File: src/rtl/fetch_buffer.sv
// Instruction-fetch front end: issues PC requests to instruction memory, buffers tagged
// responses in order and drives the IF/ID register. Optional macro: FETCH_ALIGN_CHECK_EN.
module fetch_buffer #(
  parameter int DEPTH = 2
) (
  input  logic        clock,
  input  logic        reset,
  input  logic [5:0]  stall,
  input  logic        flush,
  input  logic [31:0] pc,
  output logic        fetch_stall_request,
  output logic        imem_request_valid,
  input  logic        imem_request_ready,
  output logic [31:0] imem_request_address,
  input  logic        imem_response_valid,
  input  logic [31:0] imem_response_data,
  output logic [31:0] id_pc,
  output logic [31:0] id_instruction,
  output logic        id_valid,
  output logic        id_misaligned
);

  localparam int PW = $clog2(DEPTH);
  localparam int CW = PW + 1;
  localparam logic [CW-1:0] DEPTH_C = CW'(DEPTH);

  // One circular buffer holds both in-flight requests and returned entries, in fetch order.
  logic [31:0]    slot_pc_q   [DEPTH];
  logic [31:0]    slot_pc_d   [DEPTH];
  logic [31:0]    slot_data_q [DEPTH];
  logic [31:0]    slot_data_d [DEPTH];
  logic [DEPTH-1:0] slot_done_q, slot_done_d;
  logic [DEPTH-1:0] slot_mis_q, slot_mis_d;
  logic [PW-1:0]  head_q, head_d, tail_q, tail_d;
  logic [CW-1:0]  count_q, count_d, drop_q, drop_d;
  logic [31:0]    id_pc_q, id_pc_d, id_instruction_q, id_instruction_d;
  logic           id_valid_q, id_valid_d, id_misaligned_q, id_misaligned_d;

  logic           pc_misaligned, has_credit, accept, accept_mis, alloc;
  logic           resp_hit, resp_keep, head_done, head_ready, load, pop;
  logic [PW-1:0]  resp_idx, scan_idx;
  logic [CW-1:0]  pending;
  logic           unused_stall;

`ifdef FETCH_ALIGN_CHECK_EN
  assign pc_misaligned = (pc[1:0] != 2'b00);
`else
  assign pc_misaligned = 1'b0;
`endif

  assign unused_stall = ^{stall[5:3], stall[0]};

  // Dropped-but-outstanding responses still occupy credits so memory never sees more than DEPTH.
  assign has_credit           = (count_q + drop_q) < DEPTH_C;
  assign imem_request_valid   = !reset && !flush && has_credit && !pc_misaligned;
  assign imem_request_address = pc;
  assign accept               = imem_request_valid && imem_request_ready;
  assign accept_mis           = !reset && !flush && has_credit && pc_misaligned;
  assign alloc                = accept || accept_mis;
  assign fetch_stall_request  = !alloc;

  always_comb begin
    resp_hit = 1'b0;
    resp_idx = head_q;
    scan_idx = head_q;
    pending  = '0;
    for (int i = 0; i < DEPTH; i++) begin
      scan_idx = head_q + PW'(i);
      if ((CW'(i) < count_q) && !slot_done_q[scan_idx]) begin
        pending = pending + CW'(1);
        if (!resp_hit) begin
          resp_hit = 1'b1;
          resp_idx = scan_idx;
        end
      end
    end
  end

  // A response landing on the head slot while IF/ID loads bypasses straight into IF/ID.
  assign resp_keep  = imem_response_valid && (drop_q == '0) && !flush && resp_hit;
  assign head_done  = slot_done_q[head_q];
  assign head_ready = (count_q != '0) && (head_done || (resp_keep && (resp_idx == head_q)));
  assign load       = !flush && !stall[1];
  assign pop        = load && head_ready;

  always_comb begin
    slot_pc_d        = slot_pc_q;
    slot_data_d      = slot_data_q;
    slot_done_d      = slot_done_q;
    slot_mis_d       = slot_mis_q;
    head_d           = head_q;
    tail_d           = tail_q;
    count_d          = count_q;
    drop_d           = drop_q;
    id_pc_d          = id_pc_q;
    id_instruction_d = id_instruction_q;
    id_valid_d       = id_valid_q;
    id_misaligned_d  = id_misaligned_q;

    if (flush) begin
      head_d  = '0;
      tail_d  = '0;
      count_d = '0;
      if (imem_response_valid && ((drop_q + pending) != '0))
        drop_d = drop_q + pending - CW'(1);
      else
        drop_d = drop_q + pending;
    end else begin
      if (imem_response_valid && (drop_q != '0))
        drop_d = drop_q - CW'(1);
      if (resp_keep) begin
        slot_data_d[resp_idx] = imem_response_data;
        slot_done_d[resp_idx] = 1'b1;
      end
      if (alloc) begin
        slot_pc_d[tail_q]   = pc;
        slot_data_d[tail_q] = '0;
        slot_done_d[tail_q] = accept_mis;
        slot_mis_d[tail_q]  = accept_mis;
        tail_d              = tail_q + PW'(1);
      end
      if (pop)
        head_d = head_q + PW'(1);
      count_d = count_q + CW'(alloc) - CW'(pop);
    end

    if (flush || (stall[1] && !stall[2])) begin
      id_pc_d          = '0;
      id_instruction_d = '0;
      id_valid_d       = 1'b0;
      id_misaligned_d  = 1'b0;
    end else if (!stall[1]) begin
      if (pop) begin
        id_pc_d          = slot_pc_q[head_q];
        id_instruction_d = head_done ? slot_data_q[head_q] : imem_response_data;
        id_valid_d       = 1'b1;
        id_misaligned_d  = slot_mis_q[head_q];
      end else begin
        id_pc_d          = '0;
        id_instruction_d = '0;
        id_valid_d       = 1'b0;
        id_misaligned_d  = 1'b0;
      end
    end
  end

  always_ff @(posedge clock) begin
    if (reset) begin
      head_q           <= '0;
      tail_q           <= '0;
      count_q          <= '0;
      drop_q           <= '0;
      id_pc_q          <= '0;
      id_instruction_q <= '0;
      id_valid_q       <= 1'b0;
      id_misaligned_q  <= 1'b0;
    end else begin
      head_q           <= head_d;
      tail_q           <= tail_d;
      count_q          <= count_d;
      drop_q           <= drop_d;
      id_pc_q          <= id_pc_d;
      id_instruction_q <= id_instruction_d;
      id_valid_q       <= id_valid_d;
      id_misaligned_q  <= id_misaligned_d;
    end
  end

  always_ff @(posedge clock) begin
    slot_pc_q   <= slot_pc_d;
    slot_data_q <= slot_data_d;
    slot_done_q <= slot_done_d;
    slot_mis_q  <= slot_mis_d;
  end

  assign id_pc          = id_pc_q;
  assign id_instruction = id_instruction_q;
  assign id_valid       = id_valid_q;
  assign id_misaligned  = id_misaligned_q;

endmodule

File: config.mk
export PLATFORM = asap7
export DESIGN_NAME = fetch_buffer
export DESIGN_NICKNAME = d
export VERILOG_FILES = /design/src/rtl/fetch_buffer.sv
export SDC_FILE = /design/constraint.sdc
export NUM_CORES = 1
export LEC_CHECK = 0
export ABC_AREA = 1
export BUFFER_PORTS_ARGS = -buffer_cell BUFx2_ASAP7_75t_R
export CAP_MARGIN = 20
export CORE_AREA = 1 1 25.4 25.6
export CORNER = WC
export CTS_CLUSTER_DIAMETER = 25
export CTS_CLUSTER_SIZE = 24
export DETAILED_ROUTE_END_ITERATION = 16
export DIE_AREA = 0 0 26.4 26.6
export PLACE_DENSITY = 0.47
export SYNTH_ARGS = -nofsm -noshare
export SYNTH_HDL_FRONTEND = slang
export SYNTH_SLANG_ARGS = --single-unit
File: constraint.sdc
# times in ps, capacitances in fF
create_clock -name clock -period 465 [get_ports clock]
set_input_delay 46.5 -clock clock [delete_from_list [all_inputs] [get_ports clock]]
set_output_delay 46.5 -clock clock [all_outputs]
set_load 2 [all_outputs]
File: asap7_excerpts/config.mk
# Excerpt of asap7/config.mk
# A value set with ?= is a default, which the design's own settings replace.
export DONT_USE_CELLS          = *x1p*_ASAP7* *xp*_ASAP7*
export DONT_USE_CELLS          += SDF* ICG*
export IO_PLACER_H             ?= M4
export IO_PLACER_V             ?= M5
export MIN_ROUTING_LAYER       ?= M2
export MIN_CLK_ROUTING_LAYER   ?= M4
export MAX_ROUTING_LAYER       ?= M7
File: asap7_excerpts/tech.lef
# Excerpt of asap7/lef/asap7_tech_1x_201209.lef
LAYER M2
  TYPE ROUTING ;
  DIRECTION HORIZONTAL ;
  WIDTH 0.018 ;
  PITCH 0.045 0.036 ;
END M2
LAYER M3
  TYPE ROUTING ;
  DIRECTION VERTICAL ;
  PITCH 0.036 ;
  WIDTH 0.018 ;
END M3
LAYER M4
  TYPE ROUTING ;
  DIRECTION HORIZONTAL ;
  PITCH 0.048 ;
  WIDTH 0.024 ;
END M4
LAYER M5
  TYPE ROUTING ;
  DIRECTION VERTICAL ;
  PITCH 0.048 ;
  WIDTH 0.024 ;
END M5
LAYER M6
  TYPE ROUTING ;
  DIRECTION HORIZONTAL ;
  PITCH 0.064 ;
  WIDTH 0.032 ;
END M6
LAYER M7
  TYPE ROUTING ;
  DIRECTION VERTICAL ;
  PITCH 0.064 ;
  WIDTH 0.032 ;
  TYPE ROUTING ;
  DIRECTION VERTICAL ;
END M7
# Excerpt of asap7/lef/asap7sc7p5t_28_R_1x_220121a.lef
SITE asap7sc7p5t
  CLASS CORE ;
  SIZE 0.054 BY 0.270 ;
END asap7sc7p5t
File: asap7_excerpts/setRC.tcl
# Excerpt of asap7/setRC.tcl
# Resistance in kohm and capacitance in fF, per um of wire. Final timing uses extracted values instead.
set_layer_rc -layer M2 -resistance 4.62311E-02 -capacitance 1.84542E-01
set_layer_rc -layer M3 -resistance 3.63251E-02 -capacitance 1.53955E-01
set_layer_rc -layer M4 -resistance 2.03083E-02 -capacitance 1.89434E-01
set_layer_rc -layer M5 -resistance 1.93005E-02 -capacitance 1.71593E-01
set_layer_rc -layer M6 -resistance 1.18619E-02 -capacitance 1.76146E-01
set_layer_rc -layer M7 -resistance 1.25311E-02 -capacitance 1.47030E-01
set_wire_rc -signal -resistance 3.23151E-02 -capacitance 1.73323E-01
set_wire_rc -clock -resistance 5.13971E-02 -capacitance 1.44549E-01
File: asap7_excerpts/cells.lib
/* An excerpt, not the whole library; the values are those that the flow read. It holds, for a
   selection of cell families, the type with the most total area after synthesis (run 1). It also
   covers part of the worst setup path after synthesis (run 1). Some of that path's arcs have their
   delay table, in full. The other tables are samples, cut to their first index points. All files
   have the units and conditions of the first. Everything else is left out. */
/* asap7/lib/NLDM/asap7sc7p5t_AO_RVT_SS_nldm_211120.lib.gz */
library (asap7sc7p5t_AO_RVT_SS_nldm_211120) {
  delay_model : table_lookup;
  capacitive_load_unit (1,ff);
  leakage_power_unit : "1pW";
  time_unit : "1ps";
  voltage_unit : "1V";
  nom_temperature : 100;
  nom_voltage : 0.63;
  operating_conditions (PVT_0P63V_100C) {
    process : 1;
    temperature : 100;
    voltage : 0.63;
  }
  cell (AOI21x1_ASAP7_75t_R) {
    area : 0.11664;
    leakage_power () {
      value : 1808.77;
    }
    pin (Y) {
      direction : output;
      function : "(!A1 * !B) + (!A2 * !B)";
      max_capacitance : 23.04;
    }
    pin (A1) {
      direction : input;
      capacitance : 1.02945;
    }
    pin (A2) {
      direction : input;
      capacitance : 0.885352;
    }
    pin (B) {
      direction : input;
      capacitance : 1.06635;
    }
  }
}
/* asap7/lib/NLDM/asap7sc7p5t_INVBUF_RVT_SS_nldm_220122.lib.gz */
library (asap7sc7p5t_INVBUF_RVT_SS_nldm_211120) {
  lu_table_template (delay_template_7x7_x1) {
    variable_1 : input_net_transition;
    variable_2 : total_output_net_capacitance;
  }
  cell (BUFx3_ASAP7_75t_R) {
    area : 0.08748;
    pin (Y) {
      direction : output;
      function : "A";
      max_capacitance : 92.16;
      timing () {
        related_pin : "A";
        timing_sense : positive_unate;
        timing_type : combinational;
        cell_rise (delay_template_7x7_x1) {
          index_1 ("5, 10, 20, 40, 80, 160, 320");
          index_2 ("1.44, 2.88, 5.76, 11.52, 23.04, 46.08, 92.16");
          values ( \
            "21.6123, 25.3873, 32.0785, 44.7256, 69.5331, 118.873, 217.384", \
            "23.3848, 27.1437, 33.8478, 46.5008, 71.3093, 120.657, 219.173", \
            "27.1431, 30.8771, 37.5719, 50.2205, 75.0318, 124.384, 222.905", \
            "33.8486, 37.6256, 44.2903, 56.9299, 81.7746, 131.14, 229.669", \
            "43.5504, 47.4832, 54.324, 67.0602, 91.8163, 141.166, 239.709", \
            "57.0291, 61.3566, 68.4197, 81.1013, 105.991, 155.123, 253.688", \
            "75.1665, 80.082, 87.7301, 100.672, 125.284, 174.562, 273.628" \
          );
        }
      }
    }
    pin (A) {
      direction : input;
      capacitance : 0.587707;
    }
  }
}
/* asap7/lib/NLDM/asap7sc7p5t_OA_RVT_SS_nldm_211120.lib.gz */
library (asap7sc7p5t_OA_RVT_SS_nldm_211120) {
  cell (OA21x2_ASAP7_75t_R) {
    area : 0.10206;
    leakage_power () {
      value : 2495.68;
    }
    pin (Y) {
      direction : output;
      function : "(A1 * B) + (A2 * B)";
      max_capacitance : 92.16;
    }
    pin (A1) {
      direction : input;
      capacitance : 0.513005;
    }
    pin (A2) {
      direction : input;
      capacitance : 0.542924;
    }
    pin (B) {
      direction : input;
      capacitance : 0.531608;
    }
  }
}
/* asap7/lib/NLDM/asap7sc7p5t_SEQ_RVT_SS_nldm_220123.lib */
library (asap7sc7p5t_SEQ_RVT_SS_nldm_220123) {
  lu_table_template (delay_template_7x7) {
    variable_1 : input_net_transition;
    variable_2 : total_output_net_capacitance;
  }
  power_lut_template (passive_power_template_7x1) {
    variable_1 : input_transition_time;
  }
  cell (DFFHQNx1_ASAP7_75t_R) {
    area : 0.2916;
    leakage_power () {
      value : 3148.24;
    }
    pin (QN) {
      direction : output;
      function : "IQN";
      max_capacitance : 46.08;
      timing () {
        related_pin : "CLK";
        timing_sense : non_unate;
        timing_type : rising_edge;
        cell_fall (delay_template_7x7) {
          index_1 ("5, 10, 20, 40, 80, 160, 320");
          index_2 ("0.72, 1.44, 2.88, 5.76, 11.52, 23.04, 46.08");
          values ( \
            "68.9433, 77.2515, 90.3294, 109.369, 140.568, 197.644, 309.42", \
            "70.7562, 79.0601, 92.1511, 111.196, 142.39, 199.458, 311.233", \
            "74.375, 82.6789, 95.7604, 114.813, 145.952, 203.077, 314.854", \
            "81.2066, 89.5065, 102.591, 121.647, 152.842, 209.916, 321.694", \
            "91.8459, 100.137, 113.216, 132.27, 163.476, 220.554, 332.333", \
            "106.723, 115.02, 128.135, 147.19, 178.431, 235.508, 347.295", \
            "127.73, 135.986, 149.019, 168.13, 199.333, 256.593, 368.331" \
          );
        }
      }
    }
    pin (CLK) {
      direction : input;
      capacitance : 0.446638;
      internal_power () {
        when : "(!D * !QN)";
        fall_power (passive_power_template_7x1) {
          index_1 ("5, 10");
          values ( \
            "0.451302, 0.449199" \
          );
        }
      }
    }
    pin (D) {
      direction : input;
      capacitance : 0.524726;
    }
    ff (IQN,IQNN) {
      clocked_on : "CLK";
      next_state : "!D";
    }
  }
}
/* asap7/lib/NLDM/asap7sc7p5t_SIMPLE_RVT_SS_nldm_211120.lib.gz */
library (asap7sc7p5t_SIMPLE_RVT_SS_nldm_211120) {
  lu_table_template (delay_template_7x7_x1) {
    variable_1 : input_net_transition;
    variable_2 : total_output_net_capacitance;
  }
  cell (AND2x2_ASAP7_75t_R) {
    area : 0.08748;
    pin (Y) {
      direction : output;
      function : "(A * B)";
      max_capacitance : 92.16;
      timing () {
        related_pin : "B";
        timing_sense : positive_unate;
        timing_type : combinational;
        cell_rise (delay_template_7x7_x1) {
          index_1 ("5, 10, 20, 40, 80, 160, 320");
          index_2 ("1.44, 2.88, 5.76, 11.52, 23.04, 46.08, 92.16");
          values ( \
            "27.9971, 33.6814, 43.6938, 62.556, 99.6417, 173.513, 321.044", \
            "29.6422, 35.3243, 45.3045, 64.2141, 101.282, 175.126, 322.664", \
            "32.8624, 38.5289, 48.544, 67.4141, 104.511, 178.392, 325.949", \
            "39.1545, 44.7979, 54.791, 73.6516, 110.788, 184.788, 332.309", \
            "48.3686, 54.1786, 64.3634, 83.3068, 120.4, 194.307, 341.884", \
            "61.0362, 67.081, 77.093, 96.362, 133.583, 207.427, 354.98", \
            "77.367, 84.0879, 94.6544, 113.627, 150.68, 225.064, 372.528" \
          );
        }
      }
    }
    pin (A) {
      direction : input;
      capacitance : 0.447496;
    }
    pin (B) {
      direction : input;
      capacitance : 0.490388;
    }
  }
  cell (NAND2x1_ASAP7_75t_R) {
    area : 0.08748;
    leakage_power () {
      value : 1019.9;
    }
    pin (Y) {
      direction : output;
      function : "(!A) + (!B)";
      max_capacitance : 46.08;
    }
    pin (A) {
      direction : input;
      capacitance : 0.924899;
    }
    pin (B) {
      direction : input;
      capacitance : 0.924444;
    }
  }
  cell (NOR2x1_ASAP7_75t_R) {
    area : 0.08748;
    leakage_power () {
      value : 1352.53;
    }
    pin (Y) {
      direction : output;
      function : "(!A * !B)";
      max_capacitance : 46.08;
    }
    pin (A) {
      direction : input;
      capacitance : 0.940205;
    }
    pin (B) {
      direction : input;
      capacitance : 0.955654;
    }
  }
}
# The excerpt's cells in the synthesized netlist (run 1)
# synth_cell_usage
cell_type	count	total_area_um2
DFFHQNx1	204	59.486
NOR2x1	173	15.134
NAND2x1	149	13.035
AOI21x1	79	9.215
OA21x2	68	6.940
AND2x2	70	6.124
BUFx3	20	1.750
types not in the excerpt (16)	436	35.269
total	1199	146.952

# Slew, load and delay along the worst setup path after synthesis (run 1)
# Ideal clock, no wire load.
# synth_path_start
path_type	reg2reg
launch_clock_arrival_ps	0.0
# synth_path_arcs
cell_type	arc	edge_in_out	input_slew_ps	fanout	load_fF	arc_delay_ps
DFFHQNx1	CLK to QN	rise to fall	0.0	4	2.90	88.7
INVx1	A to Y	fall to rise	55.2	3	2.47	38.5
BUFx3	A to Y	rise to rise	48.3	10	6.30	47.5
NAND2x1	A to Y	rise to fall	36.5	1	0.89	18.6
NAND2x1	A to Y	fall to rise	18.5	4	3.89	40.5
AOI21x1	A1 to Y	rise to fall	65.8	7	4.28	46.7
NAND2x1	A to Y	fall to rise	57.2	6	3.23	50.5
BUFx3	A to Y	rise to rise	63.9	10	5.29	49.2
AND2x2	B to Y	rise to rise	32.5	1	0.51	33.1
OA21x2	A1 to Y	rise to rise	12.6	1	0.52	28.9
# synth_path_end
arrival_ps	442.4
required_ps	436.7
slack_ps	-5.7

==> impl_results.md, run 1 <==
- Cell count after placement: 1,501
- Distinct cells, synth: 23
- Crit path time final: about 480 ps
- Global placement routability congestion: roughly 0.52
- DIE HEIGHT: 26.6 um
- Post-synth net total: 1,274
- Worst-Margin Slew: 228 ps
- Area fraction in compound gates after synthesis: 22.9%
- CTS Sinks: 204
- Largest net degree at the start of global routing: 71
- Gr ovfl total: 0
- Syn avg cell area: 0.123 sq um
- Routed WL: 3500 um
- PwrDens: 5370 mW/mm^2
- Synth warn: 1
- Commonest cells after routing, fill and taps aside: BUFx2 (300), DFFHQNx1 (203), NOR2x1 (169)
- Hold Fails Final Rpt: 0
- Reg clk slew, reported paths: roughly 29 ps
- Ports: 175
- Multi-input gate area: roughly 74 sq um
- Flops & latches, synth: a little over 200
- Simple-Gate Fraction of Synth Area: 26.7%
- Initial DRC count: 150
- Xor/xnor share of the synthesized area: less than 1%
- Leak: between 2 and 2.5 uW
- Post-Syn Instances: around 1,200
- Num CTS Buffers: 12
- # port buffers: 170
- Failing checks: negative setup slack
- Final setup vio count: 35
- Post-Place Cell Area: 162 sq um
- Maximum capacitance violations: 0
- Hpwl dp: 2370 um
- Clock latency on the worst-skew pair: 117 ps
- VDD IR-drop max: roughly 0.0022 V
- CTS root buffer: BUFx8
- DP Worst Slack: -13.1 ps
- HP Class: in2reg
- Vias in the first global route: 9,817
- Power Total: 955 uW
- Worst EP arrival: 581 ps
- Relative slew slack: 28.6%
- Required @ worst endpoint: 570 ps
- Final instance area: 178 sq um
- Final setup margin: -10.7 ps
- CTS tree: built
- Rows: 90
- Maximum fanout along the worst path: 6
- Non-filler cells, final: around 1,600
- Final hold slack: 17.4 ps
- Avg WL per Cell: between 2 and 2.5 um
- Mapped cell area: 147 sq um
- Share of layout cells above drive strength 1: 38.7%
- First-pass GRT wire length: 5250 um
- P&R area growth vs syn: 21.1%
- Fillcell total: 2,762
- Status: complete, but fails checks
- Total core area: 592 sq um
- Layout net count: about 1,500
- Seq/Total Area, Yosys: 40.5%
- Antenna Nets Post-Route: 0
- Diode count: 0
- Most common cell after layout, fill and taps aside: BUFx2
- Die W: 26.4 um
- Final period util: 102%
- Die area: 702 sq um
- Count of pins over their slew limit: 0
- Adder-cell share of the synthesized area: 0%
- Startpoint types: flop
- Vias/cell: 6.31
- DR DRC count: 0
- H-tree levels: 1
- First-pass detailed-route iteration total: 4
- Largest family of logic cells by synthesized area: simple AND/OR/NAND/NOR gates
- RSZ-0062 raised after global routing: yes
- Crit path kind: reg2reg
- Via total after detailed routing: 10,400
- Clock buffer depth: 3
- Skew final: about 11 ps
- Starting Density: 24.8%
- GRT Resource Usage Total: 5.80%
- Reg area: between 50 and 60 sq um
- Peak Freq: between 2000 and 2500 MHz
- CP Capture Type: flop
[cell families after synthesis]
kind of cell	Yosys count
AOI/OAI and AO/OA	322
buffers and inverters	231
DFF	204
and+or+nand+nor	439
xor gates and xnor gates	3
[stage by stage]
| stage | util (%) | setup TNS, ps |
|---|---|---|
| detailed placement | 27.4 | -531 |
| floorplan | - | -33.5 |
| finish | 30.1 | -171 |
| global placement | 27.4 | -468 |
| global route | 30.1 | -1154 |
| CTS | 29.6 | -188 |
[worst paths after layout]
check / slack (ps) / to / depth (start not counted) / from
setup reg to reg: -11 / slot_data_q[31] / 11 / head_q
setup / recovery: -11 / slot_data_q[31] / 11 / head_q
hold / removal: 17 / drop_q[0] / 5 / reset
hold reg to reg: 79 / slot_mis_q[0] / 1 / slot_mis_q[0]
[layout make-up]
type / count / share of cell area (%)
Multi-Input combinational cell: 764 / 41.4
Sequential cell: 204 / 33.4
Timing Repair Buffer: 359 / 16.7
Inverter: 120 / 3.02
Tap cell: 180 / 2.95
Clock buffer: 16 / 2.22
Clock inverter: 1 / 0.197
[layer usage]
layer | track usage [%] | up-vias | routed length [um]
M1 | - | 4286 | -
M2 | 13.6 | 5580 | 1510
M3 | 11.8 | 428 | 1640
M4 | 1.83 | 83 | 258
M5 | 0.974 | 2 | 85
M6 | 0 | 0 | 2
M7 | 0 | - | 0
[critical path, stage by stage, from the launching register on]
cell and delay, ps:
DFFHQNx3 134, INVx4 30, NOR2x2 22, NOR2x2 22
NAND2x1 18, XOR2x2 64, NOR2x2 22, BUFx6f 34
BUFx6f 28, BUFx12f 25, AND2x2 28, OA21x2 35
[sequential cells by signal, indices dropped and copies added (netlist names), 2 cells and up]
signal,flops
slot_data_q,64
slot_pc_q,64
id_instruction,32
id_pc,32
count_q,2
drop_q,2
slot_done_q,2
slot_mis_q,2
[where the power goes]
| part | total, uW | switching (uW) | leakage, uW | internal [uW] |
|---|---|---|---|---|
| clock network | 284 | 144 | 0.0870 | 140 |
| logic | 158 | 67.6 | 1.78 | 88.2 |
| registers | 514 | 32.7 | 0.584 | 481 |
| total | 955 | 244 | 2.45 | 709 |
[synth_stat cells, drive strengths merged]
library cell	count	share of area, %
NOR3	1	0.11
DFFHQN	204	40
INV	120	3.6
OAI21	44	3.5
AOI21	79	6.3
BUF	111	6.0
OR3	1	0.060
AND3	35	2.1
OR2	1	0.060
AO21	99	5.9
XOR2	3	0.33
NAND3	5	0.63
OA211	32	2.5
NOR2	177	11
OA21	68	4.7
NAND2	149	8.9
AND2	70	4.2
[what timing repair did]
action,CTS,global route
hold buffers,102,1
cloned,0,5
setup endpoints to repair,109,148
hold endpoints to repair,129,1
gates resized for setup,15,33
setup buffers,10,9
pin swaps,4,7
No activity file was read; power rests on OpenSTA's default activity.
==> inputs of run 2 (changes only) <==
Settings changed: PLACE_DENSITY 0.47 to default.
Clock period 465 ps to 430 ps, I/O delays scaled along.
==> run 2 against run 1 <==
Die area unchanged. Routed wire length decreased by 3.3%. Count of clock-buffer cells in the layout decreased by 3. The run still ends with negative setup slack unresolved. Critical path depth decreased by 1. Clock power increased by 4%. Clock skew decreased by 2.7 ps. Critical endpoint unchanged. Core utilization increased by 0.30 points. Final area increased by 1.0%. Via count increased by 0.58%. Register-to-register slack got worse by 26 ps.
==> impl_results.md, run 2 (synthesis gave the netlist of run 1 again) <==
- PwrDens: 5720 mW/mm^2 (+6.5%)
- Fillcell total: 2,659 (-3.7%)
- Worst-Margin Slew: 221 ps (-7.08 ps)
- Power Total: 1030 uW (+7.6%)
- Global placement routability congestion: 0.531 (+1.6%)
- FF-to-FF setup slack: -36 ps (-26 ps)
- Vias in the first global route: 10,100 (+2.6%)
- Switch share: 25.4% (-0.20 points)
- Clk network pwr share: 28.7% (-1.0 points)
- DR DRC count: 0 (unchanged)
- FF-to-FF End: slot_data_q[31]
- Commonest cells after routing, fill and taps aside: BUFx2 (302), DFFHQNx1 (203), NOR2x1 (159)
- P&R area growth vs syn: 22.3%
- Maximum fanout along the worst path: 6 (unchanged)
- Relative slew slack: 30.8% (+2.2 points)
- DIE HEIGHT: 26.6 um (unchanged)
- Antenna Nets Post-Route: 0 (unchanged)
- Avg WL per Cell: 2.06 um (-3.2%)
- Largest net degree at the start of global routing: 53 (-25%)
- Final setup margin: -36.2 ps (-25.5 ps)
- CP Capture Type: flop
- Failing checks: negative setup slack
- Crit-path most repeated cell: NOR2x2
- Final setup vio count: 187 (+430%)
- Top flop regs: slot_data_q: 64 flops, slot_pc_q: 64 flops
- GRT Resource Usage Total: 5.75% (-0.053 points)
- Crit path kind: reg2reg
- Sequential power share: 54.3% (+0.5 points)
- Hold Fails Final Rpt: 0 (unchanged)
- Crit path time final: 466 ps (-9.46 ps)
- Worst reg2reg path startpoint: head_q
- Reg area: 59.5 sq um (unchanged)
- Gr ovfl total: 0 (unchanged)
- CTS tree: built
- Hpwl dp: 2330 um (-1.5%)
- Critical path cell sequence: INVx4 > NOR2x2 > NOR2x2 > NAND2x1 > XOR2x2 > NOR2x2 > BUFx6f > BUFx6f > NOR2x1 > OA21x2
- Skew final: 8.73 ps (-2.71 ps)
- Maximum capacitance violations: 0 (unchanged)
- H-tree levels: 1 (unchanged)
- Starting Density: 24.8% (unchanged)
- Crit path launch: head_q
- Via total after detailed routing: 10,400 (+0.58%)
- Reg clk slew, reported paths: 24 ps (-5 ps)
- Count of pins over their slew limit: 0 (unchanged)
- Combinational Power Share: 16.9% (+0.4 points)
- Vias/cell: 6.35 (+0.64%)
- Required @ worst endpoint: 519 ps (-51 ps)
- Status: complete, but fails checks
- Die W: 26.4 um (unchanged)
- Int Pwr: 765 uW (+7.9%)
- # port buffers: 170 (unchanged)
- Peak Freq: 2140 MHz (+2.0%)
- Die area: 702 sq um (unchanged)
- Most common cell after layout, fill and taps aside: BUFx2
- VDD IR-drop max: 0.00228 V (+5.6%)
- Routed WL: 3380 um (-3.3%)
- Startpoint types: flop
- Share of layout cells above drive strength 1: 39.6% (+0.92 points)
- CTS Sinks: 204 (unchanged)
- Ports: 175 (unchanged)
- RSZ-0062 raised after global routing: yes
- Critical path endpoint: slot_data_q[31]
- Fin Setup TNS: -3453 ps (-3282 ps)
- Leak: 2.52 uW (+2.7%)
- HP Class: in2reg
- Total core area: 592 sq um (unchanged)
- Worst EP arrival: 556 ps (-25 ps)
- Multi-input gate area: 74.5 sq um (+1.1%)
- Slowest cell on the critical path: DFFHQNx3
- Clock buffer depth: 3 (unchanged)
- Initial DRC count: 150 (unchanged)
- Diode count: 0 (unchanged)
- Reg2Reg Depth: 10 (-1)
- Rows: 90 (unchanged)
- First-pass GRT wire length: 5240 um (-0.21%)
- P_sw: 261 uW (+6.8%)
- First-pass detailed-route iteration total: 4 (unchanged)
- Max incr delay on CP: 132 ps (-2 ps)
- CTS root buffer: BUFx8
- Num CTS Buffers: 12 (unchanged)
- Layout net count: 1,538 (+0.13%)
- Clock latency on the worst-skew pair: 113 ps (-4 ps)
- Final period util: 108% (+6.1 points)
- Core Util, Final: 30.4% (+0.30 points)
run 2: timing repair:
item                       4_1_cts  5_1_grt
hold buffers                   103        0
resized for setup               45       21
gates cloned                     4        1
hold endpoints to repair       149        0
setup buffers                    9        5
pin swaps                        5        7
setup endpoints to repair      201      201
run 2: routing by layer:
| metal | wire, um | up-vias | global-route usage (%) |
|---|---|---|---|
| M1 | - | 4287 | - |
| M2 | 1430 | 5611 | 13.7 |
| M3 | 1600 | 447 | 11.5 |
| M4 | 249 | 92 | 1.45 |
| M5 | 100 | 2 | 1.19 |
| M6 | 0 | 0 | 0 |
| M7 | 0 | - | 0 |
run 2: metrics by stage:
| step | cells | area (sq um) | worst slack [ps] | hold WS [ps] |
|---|---|---|---|---|
| CTS | 1638 | 178 | -36.9 | 10.4 |
| floorplan | 1199 | 148 | -29.9 | 55.7 |
| finish | 1643 | 180 | -36.2 | 14.8 |
| global route | 1643 | 180 | -47.7 | 10.9 |
| detailed placement | 1508 | 164 | -44.1 | 77.8 |
| global placement | 1508 | 164 | -38.0 | 78.2 |
run 2: layout make-up:
type / count / share of cell area [%]
Inverter: 120 / 3.01
Sequential cell: 204 / 33.1
Clock buffer: 13 / 2.08
Multi-Input combinational cell: 764 / 41.5
Tap cell: 180 / 2.92
Timing Repair Buffer: 361 / 17.2
Clock inverter: 1 / 0.195
run 2: how the worst min path moves through the flow:
stage / startpoint / depth (start not counted) / slack (ps) / end
4_1_cts: pc[23] / 4 / 10 / slot_pc_q[55]
2_1_floorplan: pc[15] / 1 / 56 / slot_pc_q[47]
5_1_grt: pc[1] / 4 / 11 / slot_pc_q[1]
3_3_place_gp: slot_mis_q[0] / 1 / 78 / slot_mis_q[0]
6_report: reset / 5 / 15 / drop_q[1]
3_5_place_dp: slot_mis_q[0] / 1 / 78 / slot_mis_q[0]
run 2: power groups by stage:
stage                     Combinational, uW  Clock, uW  Sequential [uW]
final                                   174        295              558
after global routing                    184        314              561
after CTS                               174        303              558
after detailed placement                159          0              573
after global placement                  158          0              573
after floorplan                         131          0              570
run 2: worst max-delay path: cells and delay by family, from the launching register on:
kind                      cells  cell delay [ps]
AOI/OAI and AO/OA             1               32
DFF                           1              132
and+or+nand+nor               5              116
xor gates and xnor gates      1               60
buffers and inverters         3               99
